**config.mk**
```make
export PLATFORM = ihp-sg13g2
export DESIGN_NAME = leve_ifetch_buf_flat
export DESIGN_NICKNAME = d
export VERILOG_FILES = /design/src/rtl/leve_ifetch_buf_if.sv /design/src/rtl/leve_ifetch_buf.sv /design/src/flat_wrapper.sv
export SDC_FILE = /design/constraint.sdc
export NUM_CORES = 1
export LEC_CHECK = 0
export BUFFER_PORTS_ARGS = -buffer_cell sg13g2_buf_2
export CAP_MARGIN = 10
export CORE_UTILIZATION = 60
export CTS_BUF_LIST = sg13g2_buf_4 sg13g2_buf_8 sg13g2_buf_16
export CTS_CLUSTER_DIAMETER = 150
export DETAILED_ROUTE_END_ITERATION = 6
export HOLD_SLACK_MARGIN = 0.03
export PLACE_DENSITY = 0.82
export SLEW_MARGIN = 20
export SYNTH_ARGS = -nofsm -noshare
export SYNTH_HDL_FRONTEND = slang
export SYNTH_SLANG_ARGS = --single-unit
```
**constraint.sdc**
```tcl
create_clock -name CLK -period 2.4 [get_ports CLK]
set_clock_uncertainty 0.2 [all_clocks]
set_input_delay 0.12 -clock CLK [delete_from_list [all_inputs] [get_ports CLK]]
set_output_delay 0.12 -clock CLK [all_outputs]
set_load 0.05 [all_outputs]
```
**src/rtl/leve_ifetch_buf_if.sv**
```systemverilog
// Handshake bundle for the LEVE instruction fetch buffer: PC request, AXI4 read
// address/data channels and the decode-side instruction stream.
interface leve_ifetch_buf_if #(
  parameter int XLEN = 64
);
  logic            PC_VALID;
  logic            PC_READY;
  logic [XLEN-1:0] PC_PC;
  logic            FLUSH;

  logic            ARVALID;
  logic            ARREADY;
  logic [31:0]     ARADDR;
  logic [1:0]      ARBURST;
  logic [7:0]      ARLEN;

  logic            RVALID;
  logic            RREADY;
  logic [31:0]     RDATA;
  logic [1:0]      RRESP;
  logic            RLAST;

  logic            INST_VALID;
  logic            INST_READY;
  logic [31:0]     INST_DATA;
  logic [XLEN-1:0] INST_PC;
  logic            INST_ERR;

  modport master (
    input  PC_VALID, PC_PC, FLUSH, ARREADY, RVALID, RDATA, RRESP, RLAST, INST_READY,
    output PC_READY, ARVALID, ARADDR, ARBURST, ARLEN, RREADY,
           INST_VALID, INST_DATA, INST_PC, INST_ERR
  );

  modport slave (
    output PC_VALID, PC_PC, FLUSH, ARREADY, RVALID, RDATA, RRESP, RLAST, INST_READY,
    input  PC_READY, ARVALID, ARADDR, ARBURST, ARLEN, RREADY,
           INST_VALID, INST_DATA, INST_PC, INST_ERR
  );
endinterface

```
**src/rtl/leve_ifetch_buf.sv**
```systemverilog
// Instruction fetch buffer: one AXI4 WRAP burst per accepted PC, beats queued
// with their own PC and error tag in a FIFO that drains to decode.
//
// state | meaning
// IDLE  | waiting for a PC; accepts only when a whole burst fits in the FIFO
// ADDR  | ARVALID held high until ARREADY
// DATA  | beats pushed into the FIFO until RLAST
// DRAIN | beats of a flushed burst accepted and dropped until RLAST
module leve_ifetch_buf #(
  parameter int XLEN      = 64,
  parameter int BURST_LEN = 4,
  parameter int DEPTH     = 8
) (
  input logic CLK,
  input logic RST,
  leve_ifetch_buf_if.master bus
);
  localparam int CW = $clog2(DEPTH + 1);
  localparam int PW = $clog2(DEPTH);
  localparam int IW = $clog2(BURST_LEN);
  localparam int WB = IW + 2;

  typedef enum logic [1:0] {IDLE, ADDR, DATA, DRAIN} state_t;

  state_t          state;
  logic [XLEN-1:0] pc_q;
  logic [IW-1:0]   idx;
  logic            flush_pend;
  logic            arvalid_q;
  logic            rready_q;

  logic [CW-1:0]   count;
  logic [PW-1:0]   wp;
  logic [PW-1:0]   rp;
  logic [31:0]     mem_data [DEPTH];
  logic [XLEN-1:0] mem_pc   [DEPTH];
  logic            mem_err  [DEPTH];

  logic [CW-1:0]   free;
  logic            pc_ready;
  logic            inst_valid;
  logic            push;
  logic            pop;
  logic [WB-1:0]   beat_lo;
  logic [XLEN-1:0] beat_pc;

  assign free       = CW'(DEPTH) - count;
  assign pc_ready   = (state == IDLE) && (free >= CW'(BURST_LEN)) && !bus.FLUSH && !RST;
  assign inst_valid = (count != '0);
  assign push       = (state == DATA) && bus.RVALID && !bus.FLUSH;
  assign pop        = inst_valid && bus.INST_READY && !bus.FLUSH;

  // Wrap within the BURST_LEN*4 byte window; bits above the window pass through.
  assign beat_lo = pc_q[WB-1:0] + {idx, 2'b00};
  assign beat_pc = {pc_q[XLEN-1:WB], beat_lo};

  always_ff @(posedge CLK) begin
    if (RST) begin
      state      <= IDLE;
      pc_q       <= '0;
      idx        <= '0;
      flush_pend <= 1'b0;
      arvalid_q  <= 1'b0;
      rready_q   <= 1'b0;
      count      <= '0;
      wp         <= '0;
      rp         <= '0;
    end else begin
      if (bus.FLUSH) begin
        count <= '0;
        wp    <= '0;
        rp    <= '0;
      end else begin
        if (push) wp <= wp + 1'b1;
        if (pop)  rp <= rp + 1'b1;
        count <= count + CW'(push) - CW'(pop);
      end

      case (state)
        IDLE: begin
          if (bus.PC_VALID && pc_ready) begin
            pc_q       <= bus.PC_PC & ~XLEN'(3);
            idx        <= '0;
            flush_pend <= 1'b0;
            arvalid_q  <= 1'b1;
            state      <= ADDR;
          end
        end
        ADDR: begin
          if (bus.FLUSH) flush_pend <= 1'b1;
          if (bus.ARREADY) begin
            arvalid_q  <= 1'b0;
            rready_q   <= 1'b1;
            flush_pend <= 1'b0;
            state      <= (flush_pend || bus.FLUSH) ? DRAIN : DATA;
          end
        end
        DATA: begin
          if (push) idx <= idx + 1'b1;
          if (bus.RVALID && bus.RLAST) begin
            rready_q <= 1'b0;
            state    <= IDLE;
          end else if (bus.FLUSH) begin
            state <= DRAIN;
          end
        end
        DRAIN: begin
          if (bus.RVALID && bus.RLAST) begin
            rready_q <= 1'b0;
            state    <= IDLE;
          end
        end
        default: state <= IDLE;
      endcase
    end
  end

  always_ff @(posedge CLK) begin
    if (push) begin
      mem_data[wp] <= bus.RDATA;
      mem_pc[wp]   <= beat_pc;
      mem_err[wp]  <= (bus.RRESP != 2'b00);
    end
  end

  assign bus.PC_READY   = pc_ready;
  assign bus.ARVALID    = arvalid_q;
  assign bus.ARADDR     = pc_q[31:0];
  assign bus.ARBURST    = 2'b10;
  assign bus.ARLEN      = 8'(BURST_LEN - 1);
  assign bus.RREADY     = rready_q;
  assign bus.INST_VALID = inst_valid;
  assign bus.INST_DATA  = inst_valid ? mem_data[rp] : '0;
  assign bus.INST_PC    = inst_valid ? mem_pc[rp]   : '0;
  assign bus.INST_ERR   = inst_valid ? mem_err[rp]  : 1'b0;
endmodule
```
**src/flat_wrapper.sv**
```systemverilog
// flat-port wrapper written by rule: the top's interface ports become plain ports
module leve_ifetch_buf_flat 
#(
  parameter int XLEN      = 64,
  parameter int BURST_LEN = 4,
  parameter int DEPTH     = 8
)
  (CLK, RST, bus_PC_VALID, bus_PC_PC, bus_FLUSH, bus_ARREADY, bus_RVALID, bus_RDATA, bus_RRESP, bus_RLAST, bus_INST_READY, bus_PC_READY, bus_ARVALID, bus_ARADDR, bus_ARBURST, bus_ARLEN, bus_RREADY, bus_INST_VALID, bus_INST_DATA, bus_INST_PC, bus_INST_ERR);
  leve_ifetch_buf_if #(.XLEN(XLEN)) bus_i ();
  input logic CLK;
  input logic RST;
  input wire logic [$bits(bus_i.PC_VALID)-1:0] bus_PC_VALID;
  input wire logic [$bits(bus_i.PC_PC)-1:0] bus_PC_PC;
  input wire logic [$bits(bus_i.FLUSH)-1:0] bus_FLUSH;
  input wire logic [$bits(bus_i.ARREADY)-1:0] bus_ARREADY;
  input wire logic [$bits(bus_i.RVALID)-1:0] bus_RVALID;
  input wire logic [$bits(bus_i.RDATA)-1:0] bus_RDATA;
  input wire logic [$bits(bus_i.RRESP)-1:0] bus_RRESP;
  input wire logic [$bits(bus_i.RLAST)-1:0] bus_RLAST;
  input wire logic [$bits(bus_i.INST_READY)-1:0] bus_INST_READY;
  output wire logic [$bits(bus_i.PC_READY)-1:0] bus_PC_READY;
  output wire logic [$bits(bus_i.ARVALID)-1:0] bus_ARVALID;
  output wire logic [$bits(bus_i.ARADDR)-1:0] bus_ARADDR;
  output wire logic [$bits(bus_i.ARBURST)-1:0] bus_ARBURST;
  output wire logic [$bits(bus_i.ARLEN)-1:0] bus_ARLEN;
  output wire logic [$bits(bus_i.RREADY)-1:0] bus_RREADY;
  output wire logic [$bits(bus_i.INST_VALID)-1:0] bus_INST_VALID;
  output wire logic [$bits(bus_i.INST_DATA)-1:0] bus_INST_DATA;
  output wire logic [$bits(bus_i.INST_PC)-1:0] bus_INST_PC;
  output wire logic [$bits(bus_i.INST_ERR)-1:0] bus_INST_ERR;
  assign bus_i.PC_VALID = bus_PC_VALID;
  assign bus_i.PC_PC = bus_PC_PC;
  assign bus_i.FLUSH = bus_FLUSH;
  assign bus_i.ARREADY = bus_ARREADY;
  assign bus_i.RVALID = bus_RVALID;
  assign bus_i.RDATA = bus_RDATA;
  assign bus_i.RRESP = bus_RRESP;
  assign bus_i.RLAST = bus_RLAST;
  assign bus_i.INST_READY = bus_INST_READY;
  assign bus_PC_READY = bus_i.PC_READY;
  assign bus_ARVALID = bus_i.ARVALID;
  assign bus_ARADDR = bus_i.ARADDR;
  assign bus_ARBURST = bus_i.ARBURST;
  assign bus_ARLEN = bus_i.ARLEN;
  assign bus_RREADY = bus_i.RREADY;
  assign bus_INST_VALID = bus_i.INST_VALID;
  assign bus_INST_DATA = bus_i.INST_DATA;
  assign bus_INST_PC = bus_i.INST_PC;
  assign bus_INST_ERR = bus_i.INST_ERR;
  leve_ifetch_buf #(.XLEN(XLEN), .BURST_LEN(BURST_LEN), .DEPTH(DEPTH)) u_core (.CLK(CLK), .RST(RST), .bus(bus_i));
endmodule
```
* Word-level counts from Yosys, hierarchy flattened
Memories as Yosys holds them, arrays and structs flattened. A register that Yosys moved wholly into a read port is not among the register bits.
Index checks and enable logic that the tools add are counted.
** Storage, ports and cells
- Input port bits :: 106
- Memories :: 3
- Output and inout port bits :: 143
- Bits in writable memories :: 776
- Register bits :: 79
- Logic and storage cells :: 87
** Operators by class
- $lt $le $gt $ge :: 1
- Add/subtract/negate cells :: 7
- Reductions and logical operators :: 26
- Equality and inequality tests :: 10
- Mux-type cells :: 31
** Memory list
- u_core.mem_pc :: words 8, bits a word 64, rd ports 1, clocked after Yosys merged registers in 1, wr ports 1, line leve_ifetch_buf.sv:36 : logic [XLEN-1:0] mem_pc [DEPTH];
- u_core.mem_data :: words 8, bits a word 32, rd ports 1, clocked after Yosys merged registers in 1, wr ports 1, line leve_ifetch_buf.sv:35 : logic [31:0] mem_data [DEPTH];
- u_core.mem_err :: words 8, bits a word 1, rd ports 1, clocked after Yosys merged registers in 1, wr ports 1, line leve_ifetch_buf.sv:37 : logic mem_err [DEPTH];
** Operator list (number)
- $mux W64 :: 1
- $mux W32 :: 1
- $mux W3 :: 6
- $mux W2 :: 7
- $reduce_and A3 Y1 :: 4
- $mux W1 :: 11
- $logic_and A1 B1 Y1 :: 9
- $pmux W2 S4 :: 1
- $reduce_bool A2 Y1 :: 4
- $add A3 B1 Y3 const B :: 2
- $ne A2 B1 Y1 const B :: 3
- $ne A3 B3 Y1 const B :: 2
- $pmux W1 S2 :: 3
- $add A4 B1 Y4 :: 1
- $add A4 B4 Y4 :: 1
- $eq A2 B2 Y1 const B :: 2
- $ge A4 B3 Y1 const B :: 1
- $ne A2 B2 Y1 const B :: 2
- $pmux W2 S2 :: 1
- $reduce_and A4 Y1 :: 1
- $reduce_bool A4 Y1 :: 1
- $reduce_or A2 Y1 :: 2
- $sub A4 B1 Y4 :: 1
- $sub A4 B4 Y4 const A :: 1
- other kinds (6) :: 7

* Longest topological paths before layout
Gate-level depths: netlist (run 1).
- Depth after elaboration :: 8
- Mapped depth :: 10
- Depth with buffers taken out :: 5

* Worst setup path after synthesis (run 1)
OpenSTA, ideal clock, no wires.
- Kind :: reg2reg
- From :: register u_core.state[1]
- To :: memory u_core.mem_data[4][10]
- Setup slack :: 0.893 ns
- Data required time :: 2.078 ns
- Buffers on the path :: 6
- Library setup time :: 0.122 ns
- Period minus slack after synthesis :: 1.507 ns
- Cell stages (with the launch flop) :: 11
- Arrival :: 1.185 ns
- Cells stage by stage :: dfrbpq_1 buf_8 nor2b_2 buf_4 and2_1 buf_8 and4_1 buf_8 buf_8 buf_8 mux2_1
** Between the ends
- Word-level cells in the longest chain between the ends :: 5
** RTL lines
- start, declared :: line leve_ifetch_buf.sv:25 : state_t state;
- start signal, assigned :: line leve_ifetch_buf.sv:95 : state <= (flush_pend || bus.FLUSH) ? DRAIN : DATA;
- $eq A2 B2 Y1 :: line leve_ifetch_buf.sv:50 : assign push = (state == DATA) && bus.RVALID && !bus.FLUSH;
- $logic_and A1 B1 Y1 (2 in series) :: line leve_ifetch_buf.sv:50
- $mux W1 :: line leve_ifetch_buf.sv:119 : if (push) begin
- $mux W1 (not written as such) :: line leve_ifetch_buf.sv:120 : mem_data[wp] <= bus.RDATA;
- end, declared :: line leve_ifetch_buf.sv:35
Every way passes these cells.

==> impl_results.md, run 1 <==
- Number of global-route vias before repair: 26400
- HP Class: reg -> reg
- Worst flop-to-flop path startpoint: u_core.count[0]
- Skew-Pair Late Insertion Delay: 350 ps
- DIE WIDTH: 379 um
- CTS Buf Count: 123
- Crit path largest cell delay: 370 ps
- Seq pwr share: 0.600
- CP most frequent cell: buf_1
- DRC viols: 0
- First DRT Iteration DRCs: 1178
- Initial antenna violation count: 0
- Detailed Place HPWL: 96.5 mm
- Htree depth: 4
- Standard-cell rows: 90
- Total design power: 32.4 mW
- Most frequent cells in the layout: tiehi, dfrbpq_1, mux2_1, buf_2, buf_1
- Routed wire length: 133 mm
- Vias: 24400
- Share of layout cells above drive strength 1: 0.112
- Xor/xnor cell area share of the yosys netlist: 0.00205
- Sequential share of the synthesized area: 0.582
- Max-fanout violation count: 1
- Root Buffer: buf_16
- Int Pwr: 27.7 mW
- Fin. Hold Viols: 0
- Worst-margin pin slew: 430 ps
- Final setup violation count: 0
- Critical Path RT: 2080 ps
- I/O Buffers: 232
- Max IR drop VDD: 8.99 mV
- Synth-to-layout area growth: 22.0%
- Post-DR wirelength/cell: 32.5 um
- Synth top area share: 0.582
- Failing checks: fanout limit
- Max Clk Rate: 466 MHz
- GRT Residual Overflow: 0
- Clock slew at reported path FFs: 20 ps
- Gr usage total: 0.119
- Final WS setup: 254 ps
- Synth warnings: 1
- Status: finished with violations
- Crit Path Category: reg -> out
- Synth area leader: dfrbpq_1
- MaxCap Viol Count: 0
- Multiplexer share of the synthesized area: 0.292
- Placed inst area: 0.0786 mm2
- Pre-CTS WS: 336 ps
- Compound-Gate Fraction of Synth Area: 0.0249
- Post-synthesis simple-gate area fraction: 0.0466
- Reg2Reg Capture Point: u_core.pc_q[22]
- Initial core utilization: 0.607
- WL Metal4: 2.16 mm
- Placeable Area: 0.117 mm2
- Final Util: 0.740
- Slowest cell on the critical path: dfrbpq_1
- First-pass GRT wire length: 202 mm
- Comb pwr share: 0.032
- CTS tree: done
- Hold wc startpoint: u_core.mem_pc[7][3]
- Max Slew Vio Count: 0
- DR pass1 iterations: 5
- Setup TNS: 0 ps
- Gpl congestion: 0.509
- Clock tree sinks: 842
- Clk network pwr share: 0.368
- WHS Path Cells: 2
- Hold Slack: 85.5 ps
- Count of state elements after synthesis: 842
- Non-Filler Instances: 4101
- Critical Path AT: 1830 ps
- N_taps: 0
- Minimum clock period after layout: 2150 ps
- Largest family of logic cells by synthesized area: multiplexers
- Net Switching: 4.73 mW
- IO Pins: 249
- Die Height: 379 um
- Syn Area/Cell: 25.9 um2
- Clk buf depth: 3
- CP max FO: 8
- Area contributors post-synth: dfrbpq_1, mux2_1, mux4_1
- Worst Hold End: u_core.mem_pc[7][3]
- Static Leak: 2590 nW
- Crit end category: output pin
- RSZ-0062 raised after global routing: no
- Slew headroom: 0.829
- Crit path cell chain: buf_8, buf_1, buf_1, buf_1, nand2_1, a21oi_1, buf_2
- Power Density: 375 mW/mm2
- Final instance area: 0.0864 mm2
- Synthesized instance count: 2735
- Routed wl Metal3: 56.9 mm
- Critical path launch point type: flip-flop
- DIE AREA: 0.143 mm2
- Placed Cells: 3852
- R2R setup slack: 320 ps
- R2R depth: 7
- Synth cell types: 34
- Commonest non-fill, non-tap cell in the layout: tiehi
- Mapped Area: 0.0709 mm2
- Switch share: 0.146
- ANT nets after route: 0
- Final cycle utilization of the critical path: 0.894
- Top_reg_cell synth: dfrbpq_1
- Largest net degree at the start of global routing: 17
- Via density: 5.94
- DRT Metal2 WL: 74.3 mm
- Nets: 4201
## cell usage after synthesis, types with 3 or more instances
cell type  instances
nand2_1          241
and4_1             3
nand4_1            5
a21oi_1          175
buf_2             42
buf_16             4
mux2_1           741
buf_4             71
o21ai_1           15
inv_1              7
nor2b_1            4
xnor2_1            8
dfrbpq_1         842
nor3_1             5
or2_1              3
buf_8             27
buf_1            198
nand3_1            7
nand2b_1         101
mux4_1           190
nor2_1            26
## cell families (layout without fill, tap and decap cells)
logic type | after synthesis | after routing
XOR/XNOR | 10 | 10
AND/OR/NAND/NOR | 408 | 408
multiplexers | 931 | 931
buffers and inverters | 349 | 860
flip-flops | 842 | 842
other | 2 | 857
AO/OA/AOI/OAI | 193 | 193
## final cells by class
cell class | instances | area (um2)
Antenna cell | 1 | 5.44
Clock buffer | 130 | 5900
Fill cell | 4256 | 30300
Inverter | 7 | 38.1
Multi-Input combinational cell | 1542 | 25900
Sequential cell | 842 | 41300
Tie cell | 856 | 6210
Timing Repair Buffer | 723 | 7130
## worst max-delay path by stage
stage                    startpoint                      to  slack [ps]  depth (start not counted)
floorplan           u_core.state[1]  u_core.mem_data[4][10]         890                         10
global placement    u_core.state[1]   u_core.mem_data[1][8]         390                          6
detailed placement  u_core.state[1]   u_core.mem_data[2][2]         340                          6
CTS                       flip-flop          bus_INST_PC[4]          20                          6
global route              flip-flop       bus_INST_DATA[17]          70                          7
finish                    flip-flop       bus_INST_DATA[19]         250                          7
## flip-flops by register name (all words and copies together) (netlist names), named ones only
name and cells:
u_core.rp 3, u_core.count 4, u_core.bus.RREADY 1, u_core.mem_pc 496
u_core.mem_data 256, u_core.idx 2, u_core.bus.ARVALID 1, u_core.mem_err 8
u_core.pc_q 62, u_core.flush_pend 1, u_core.wp 3, u_core.state 2
## per-layer routing
| metal | GRT usage | share of wire |
|---|---|---|
| Metal2 | 0.301 | 0.56 |
| Metal3 | 0.184 | 0.43 |
| Metal4 | 0.00170 | 0.016 |
| Metal5 | 0 | 0.0000075 |
## repair_timing
action	in CTS	in global routing
gates resized for setup	0	4
setup buffers	0	0
setup endpoints to repair	0	27
hold endpoints to repair	343	0
hold buffers	118	0
## power by group through the flow
stage          Combinational, mW  Sequential, mW  Clock [mW]
3_5_place_dp               0.860            19.6           0
3_3_place_gp               0.829            19.6           0
4_1_cts                    0.985            19.4        12.0
6_report                    1.03            19.4        11.9
5_1_grt                     1.13            19.5        12.4
2_1_floorplan              0.692            19.6           0
## critical path, delay by kind of cell, from the launching register on
family	cells	cell delay, ps
buffers and inverters	5	900
AOI/OAI and AO/OA	1	120
DFF	1	370
and+or+nand+nor	1	70
No activity file was read; power rests on OpenSTA's default activity.
==> run 2: changes to the inputs <==
--- a/config.mk
+++ b/config.mk
@@ -5,11 +5,12 @@
 export SDC_FILE = /design/constraint.sdc
 export NUM_CORES = 1
 export LEC_CHECK = 0
+export ABC_AREA = 1
 export BUFFER_PORTS_ARGS = -buffer_cell sg13g2_buf_2
 export CAP_MARGIN = 10
 export CORE_UTILIZATION = 60
 export CTS_BUF_LIST = sg13g2_buf_4 sg13g2_buf_8 sg13g2_buf_16
-export CTS_CLUSTER_DIAMETER = 150
+export CTS_CLUSTER_DIAMETER = 200
 export DETAILED_ROUTE_END_ITERATION = 6
 export HOLD_SLACK_MARGIN = 0.03
 export PLACE_DENSITY = 0.82
==> run 2 against run 1 <==
  * The flow still finishes with violations (fanout limit)
  * Setup slack got worse by 70 ps
  * Highest routed layer unchanged
  * Register-to-register slack got worse by 110 ps
  * Design area increased by 2.9%
  * Sequential share of layout area decreased by 1.4 points
  * Via count increased by 40%
==> impl_results.md, run 2 <==
- # diodes: 0 (-1)
- Crit path cell chain: buf_8, buf_1, buf_2, buf_1, buf_2, nor2_1, o21ai_1, o21ai_1, a21oi_1, buf_2
- Pre-CTS WS: 229 ps (-107 ps)
- Synthesized instance count: 4354 (+59%)
- Final cycle utilization of the critical path: 0.923 (+0.0293)
- Clock slew at reported path FFs: 30 ps (about the same)
- Clock tree sinks: 842 (unchanged)
- Max-fanout violation count: 1 (unchanged)
- Gr usage total: 0.126 (+0.00757)
- Clk buf depth: 3 (unchanged)
- Slew headroom: 0.769 (-0.0597)
- Via density: 5.82 (-2.0%)
- Post-DR wirelength/cell: 25.3 um (-22%)
- DRC viols: 0 (unchanged)
- DIE WIDTH: 385 um (+1.7%)
- ANT nets after route: 0 (unchanged)
- Max reg flops: 496 (unchanged)
- Status: finished with violations
- Gpl congestion: 0.535 (+5.1%)
- Standard-cell rows: 92 (+2.2%)
- Share of layout cells above drive strength 1: 0.0938 (-0.0179)
- Area contributors post-synth: dfrbpq_1, a21oi_1, o21ai_1
- Crit path largest cell delay: 260 ps (-110 ps)
- N_taps: 0 (unchanged)
- Skew-Pair Late Insertion Delay: 350 ps (about the same)
- Power Density: 379 mW/mm2 (+1.0%)
- Detailed Place HPWL: 106 mm (+9.4%)
- Critical Path AT: 1900 ps (+70 ps)
- Critical path launch point type: flip-flop
- Top_reg_cell synth: dfrbpq_1
- Most common cell in the netlist: dfrbpq_1
- Die Height: 385 um (+1.7%)
- CTS tree: done
- DR pass1 iterations: 5 (unchanged)
- Count of state elements after synthesis: 842 (unchanged)
- Hold Slack: 82.4 ps (-3.14 ps)
- CP most frequent cell: buf_2
- First DRT Iteration DRCs: 2142 (+82%)
- Static Leak: 2670 nW (+3.2%)
- First-pass GRT wire length: 229 mm (+13%)
- Final instance area: 0.0890 mm2 (+2.9%)
- Postcts setup bufs: 0 (unchanged)
- Placeable Area: 0.122 mm2 (+4.1%)
- Fin. Hold Viols: 0 (unchanged)
- Root Buffer: buf_16
- Synth area leader: dfrbpq_1
- Most frequent cells in the layout: tiehi, dfrbpq_1, a21oi_1, o21ai_1, nor2_1
- DIE AREA: 0.148 mm2 (+3.5%)
- Top Registers: u_core.mem_pc x496, u_core.mem_data x256, u_core.pc_q x62
- IO Pins: 249 (unchanged)
- Worst-margin pin slew: 580 ps (+150 ps)
- Synth-to-layout area growth: 20.9%
- Max Clk Rate: 451 MHz (-3.2%)
- Crit end category: output pin
- Synth warnings: 1 (unchanged)
- CP max FO: 8 (unchanged)
- Critical Path RT: 2080 ps (about the same)
- Number of global-route vias before repair: 33400 (+26%)
- Routed wire length: 148 mm (+11%)
- Synth top area share: 0.561 (-0.0214)
- Max Slew Vio Count: 0 (unchanged)
- Syn Area/Cell: 16.9 um2 (-35%)
- Initial core utilization: 0.605 (-0.00151)
- Commonest non-fill, non-tap cell in the layout: tiehi
- Vias: 34100 (+40%)
- Largest net degree at the start of global routing: 17 (unchanged)
- Setup TNS: 0 ps (unchanged)
- Post-synth top cells: dfrbpq_1, a21oi_1, o21ai_1, nor2_1
- Synth cell types: 33 (-2.9%)
- Htree depth: 4 (unchanged)
- Sequential share of the synthesized area: 0.561 (-0.0214)
- Minimum clock period after layout: 2220 ps (+70.3 ps)
- Max IR drop VDD: 11.5 mV (+27%)
- Placed inst area: 0.0813 mm2 (+3.4%)
- CTS Buf Count: 123 (unchanged)
- Final WS setup: 184 ps (-70.3 ps)
- Failing checks: fanout limit
- I/O Buffers: 232 (unchanged)
- MaxCap Viol Count: 0 (unchanged)
- Initial antenna violation count: 0 (unchanged)
- Nets: 5962 (+42%)
- Mapped Area: 0.0736 mm2 (+3.8%)
- HP Class: reg -> reg
- Final setup violation count: 0 (unchanged)
- Slowest cell on the critical path: dfrbpq_1
- Reg with most FFs: u_core.mem_pc
- GRT Residual Overflow: 0 (unchanged)
- RSZ-0062 raised after global routing: no
- Crit Path Category: reg -> out
[run 2: area by class of cell]
| type | count | area (um2) |
|---|---|---|
| sequential | 842 | 41200 |
| fill | 5113 | 32600 |
| multi-input combinational | 2789 | 25100 |
| timing repair buffer | 922 | 8680 |
| tie | 856 | 6210 |
| clock buffer | 130 | 5900 |
| inverter | 322 | 1780 |
[run 2: stage by stage]
stage	std cells	utilization	total power, mW
after detailed placement	5624	0.669	21.7
after floorplan	5208	-	21.2
after CTS	5861	0.732	33.7
after global routing	5861	0.732	34.5
after global placement	5623	0.669	21.6
final	5861	0.732	33.7
[run 2: path summary, 6_finish.rpt]
| path | from | slack [ps] | cells past startpoint | end |
|---|---|---|---|---|
| setup / recovery | flip-flop | 180 | 10 | bus_INST_DATA[19] |
| hold / removal | u_core.pc_q[32] | 80 | 2 | u_core.mem_pc[3][32] |
| setup reg to reg | u_core.state[1] | 210 | 12 | u_core.mem_data[7][9] |
| hold reg to reg | u_core.pc_q[32] | 80 | 2 | u_core.mem_pc[3][32] |
[run 2: power breakdown]
part	internal, mW	switching, mW	total (mW)
clock	7.85	4.10	12.0
sequential	19.7	0.235	19.9
combinational	0.744	1.10	1.85
[run 2: metal layers]
| metal | GRT usage | vias up | wire [um] |
|---|---|---|---|
| Metal1 | - | 17400 | - |
| Metal2 | 0.321 | 15500 | 78700 |
| Metal3 | 0.191 | 1187 | 61600 |
| Metal4 | 0.00666 | 5 | 7740 |
| Metal5 | 0 | - | 30 |
[run 2: logic make-up after synthesis]
logic type,share of synthesized area
buf+inv,0.0974
mux,0.0242
xor+xnor,0.00118
other cells,0.000197
simple gates,0.105
flops,0.561
compound gates,0.211
[run 2: critical path: cells and delay by family (launching register included)]
kind	cells	cell delay, ps
AO/OA/AOI/OAI	3	290
buffers and inverters	6	920
flip-flops	1	260
AND/OR/NAND/NOR	1	80
[run 2: repair_timing]
| action | in CTS | in global routing |
|---|---|---|
| hold buffers | 107 | 0 |
| gates resized for setup | 3 | 26 |
| gates cloned | 0 | 0 |
| endpoints found under the hold margin | 345 | 0 |
| endpoints found under the setup margin | 8 | 61 |
==> run 3: changes to the inputs <==
--- a/config.mk
+++ b/config.mk
@@ -8,12 +8,11 @@
 export ABC_AREA = 1
 export BUFFER_PORTS_ARGS = -buffer_cell sg13g2_buf_2
 export CAP_MARGIN = 10
-export CORE_UTILIZATION = 60
+export CORE_UTILIZATION = 30
 export CTS_BUF_LIST = sg13g2_buf_4 sg13g2_buf_8 sg13g2_buf_16
 export CTS_CLUSTER_DIAMETER = 200
 export DETAILED_ROUTE_END_ITERATION = 6
 export HOLD_SLACK_MARGIN = 0.03
-export PLACE_DENSITY = 0.82
 export SLEW_MARGIN = 20
 export SYNTH_ARGS = -nofsm -noshare
 export SYNTH_HDL_FRONTEND = slang
==> run 3 against run 2 <==
  * The run still ends with fanout limit unresolved
  * Register-to-register slack improved by 80 ps
  * Core utilization decreased by 36 points
  * Sequential power about the same
  * Via count decreased by 4.3%
  * Non-clock buffer count increased by 92
  * Critical path type unchanged
  * Worst hold slack got worse by 0.93 ps
  * Die area increased by 89%
==> impl_results.md, run 3 (synthesis gave the netlist of run 2 again) <==
- Non-Filler Instances: 5954 (+1.6%)
- Placeable Area: 0.243 mm2 (+100%)
- Power Density: 374 mW/mm2 (-1.4%)
- CTS tree: done
- Die Height: 530 um (+38%)
- Slew headroom: 0.824 (+0.0550)
- Area taken by multi-input logic gates: 0.0252 mm2 (+0.39%)
- ANT nets after route: 0 (unchanged)
- Fin. Hold Viols: 0 (unchanged)
- DRC viols: 0 (unchanged)
- Synth-to-layout area growth: 23.2%
- DR pass1 iterations: 5 (unchanged)
- Number of global-route vias before repair: 33900 (+1.3%)
- Clock slew at reported path FFs: 30 ps (about the same)
- Most frequent cells in the layout: tiehi, dfrbpq_1, a21oi_1, o21ai_1, nor2_1
- Max IR drop VDD: 8.15 mV (-29%)
- HP Class: reg -> reg
- DIE AREA: 0.281 mm2 (+89%)
- Crit Path Category: reg -> out
- Reg with most FFs: u_core.mem_pc
- Root Buffer: buf_16
- First DRT Iteration DRCs: 1401 (-35%)
- Skew-Pair Late Insertion Delay: 370 ps (+20 ps)
- Initial core utilization: 0.303 (-0.303)
- Vias: 32700 (-4.3%)
- Htree depth: 4 (unchanged)
- Via density: 5.49 (-5.8%)
- Worst-margin pin slew: 442 ps (-138 ps)
- IO Pins: 249 (unchanged)
- # fillers: 15200 (+200%)
- Status: finished with violations
- Max-fanout violation count: 1 (unchanged)
- Final instance area: 0.0906 mm2 (+1.9%)
- Storage element area: 0.0413 mm2 (about the same)
- Initial antenna violation count: 1 (+1)
- Clk buf depth: 3 (unchanged)
- DIE WIDTH: 530 um (+38%)
- GRT Residual Overflow: 0 (unchanged)
- CP max FO: 8 (unchanged)
- Standard-cell rows: 130 (+41%)
- Critical Path AT: 1820 ps (-80 ps)
- Failing checks: fanout limit
- I/O Buffers: 232 (unchanged)
- Total design power: 33.9 mW (+0.45%)
- # diodes: 0 (unchanged)
- N_taps: 0 (unchanged)
- First-pass GRT wire length: 237 mm (+3.8%)
- Top Registers: u_core.mem_pc x496, u_core.mem_data x256, u_core.pc_q x62
- Largest net degree at the start of global routing: 17 (unchanged)
- Final WS setup: 259 ps (+75.3 ps)
- Placed inst area: 0.0816 mm2 (+0.40%)
- Gpl congestion: 0.525 (-1.7%)
- CTS Buf Count: 123 (unchanged)
- Critical path launch point type: flip-flop
- Minimum clock period after layout: 2140 ps (-75.3 ps)
- RSZ-0062 raised after global routing: yes
- Post-DR wirelength/cell: 26.2 um (+3.8%)
- Final setup violation count: 0 (unchanged)
- Final cycle utilization of the critical path: 0.892 (-0.0314)
- Nets: 6054 (+1.5%)
- Commonest non-fill, non-tap cell in the layout: tiehi
- Max Clk Rate: 467 MHz (+3.5%)
- Max reg flops: 496 (unchanged)
- Pre-CTS WS: 139 ps (-89.8 ps)
- WHS Path Cells: 2 (unchanged)
- Routed wire length: 156 mm (+5.4%)
- Crit end category: output pin
- Detailed Place HPWL: 118 mm (+11%)
- Max Slew Vio Count: 0 (unchanged)
- Clock tree sinks: 842 (unchanged)
- Share of layout cells above drive strength 1: 0.105 (+0.0111)
- MaxCap Viol Count: 0 (unchanged)
- R2R depth: 12 (unchanged)
- Critical Path RT: 2080 ps (about the same)
- Gr usage total: 0.0709 (-0.0555)
- Placed Cells: 5649 (+0.44%)
- Static Leak: 10100 nW (+280%)
==> run 3: changes by cell type in the layout (fill, tap and decap cells not counted), sizes merged <==
cell / change
buf: +29
dlygate4sd3: +62
inv: +2
==> run 3: routing by layer <==
metal	GRT usage	part of all wire	vias to the layer above	wire, um
Metal1	-	-	17500	-
Metal2	0.159	0.50	14700	78300
Metal3	0.126	0.48	415	75300
Metal4	0.0000877	0.015	7	2330
Metal5	0	0.00090	-	140
==> run 3: per-stage QoR <==
stage	util	TNS (ps)	hold WS, ps
after global placement	0.335	0	72.2
after detailed placement	0.335	0	75.8
after floorplan	-	0	19.4
after global routing	0.373	-24.0	38.7
after CTS	0.371	0	30.4
final	0.373	0	81.4
==> run 3: worst max-delay path: stages, from the launching register on <==
cell and delay [ps]:
dfrbpq_2 240, buf_4 150, buf_2 110, buf_4 130, buf_2 130, buf_4 140
mux2_1 180, a22oi_1 130, a21oi_2 110, buf_4 130
==> run 3: final cells by class <==
cell class,instances,share of cell area
Sequential cell,842,0.455
Tie cell,856,0.0686
Timing Repair Buffer,1014,0.113
Clock buffer,129,0.0646
Clock inverter,2,0.000200
Multi-Input combinational cell,2789,0.279
Inverter,322,0.0197
==> run 3: timing repair <==
action,4_1_cts,5_1_grt
hold endpoints to repair,346,7
pin swaps,0,2
setup endpoints to repair,93,81
gates resized for setup,29,71
hold buffers,162,7
gates cloned,0,0
setup buffers,0,5
==> run 3: path summary, 6_finish.rpt <==
check	from	to	slack, ps
min reg2reg	u_core.pc_q[44]	u_core.mem_pc[3][44]	80
min	u_core.pc_q[44]	u_core.mem_pc[3][44]	80
max	flip-flop	bus_INST_DATA[25]	260
max reg2reg	u_core.count[1]	u_core.pc_q[21]	290
==> run 3: power by group <==
group | internal (mW) | switching, mW
combinational | 0.798 | 1.12
sequential | 19.7 | 0.225
clock | 7.80 | 4.24
total | 28.3 | 5.58
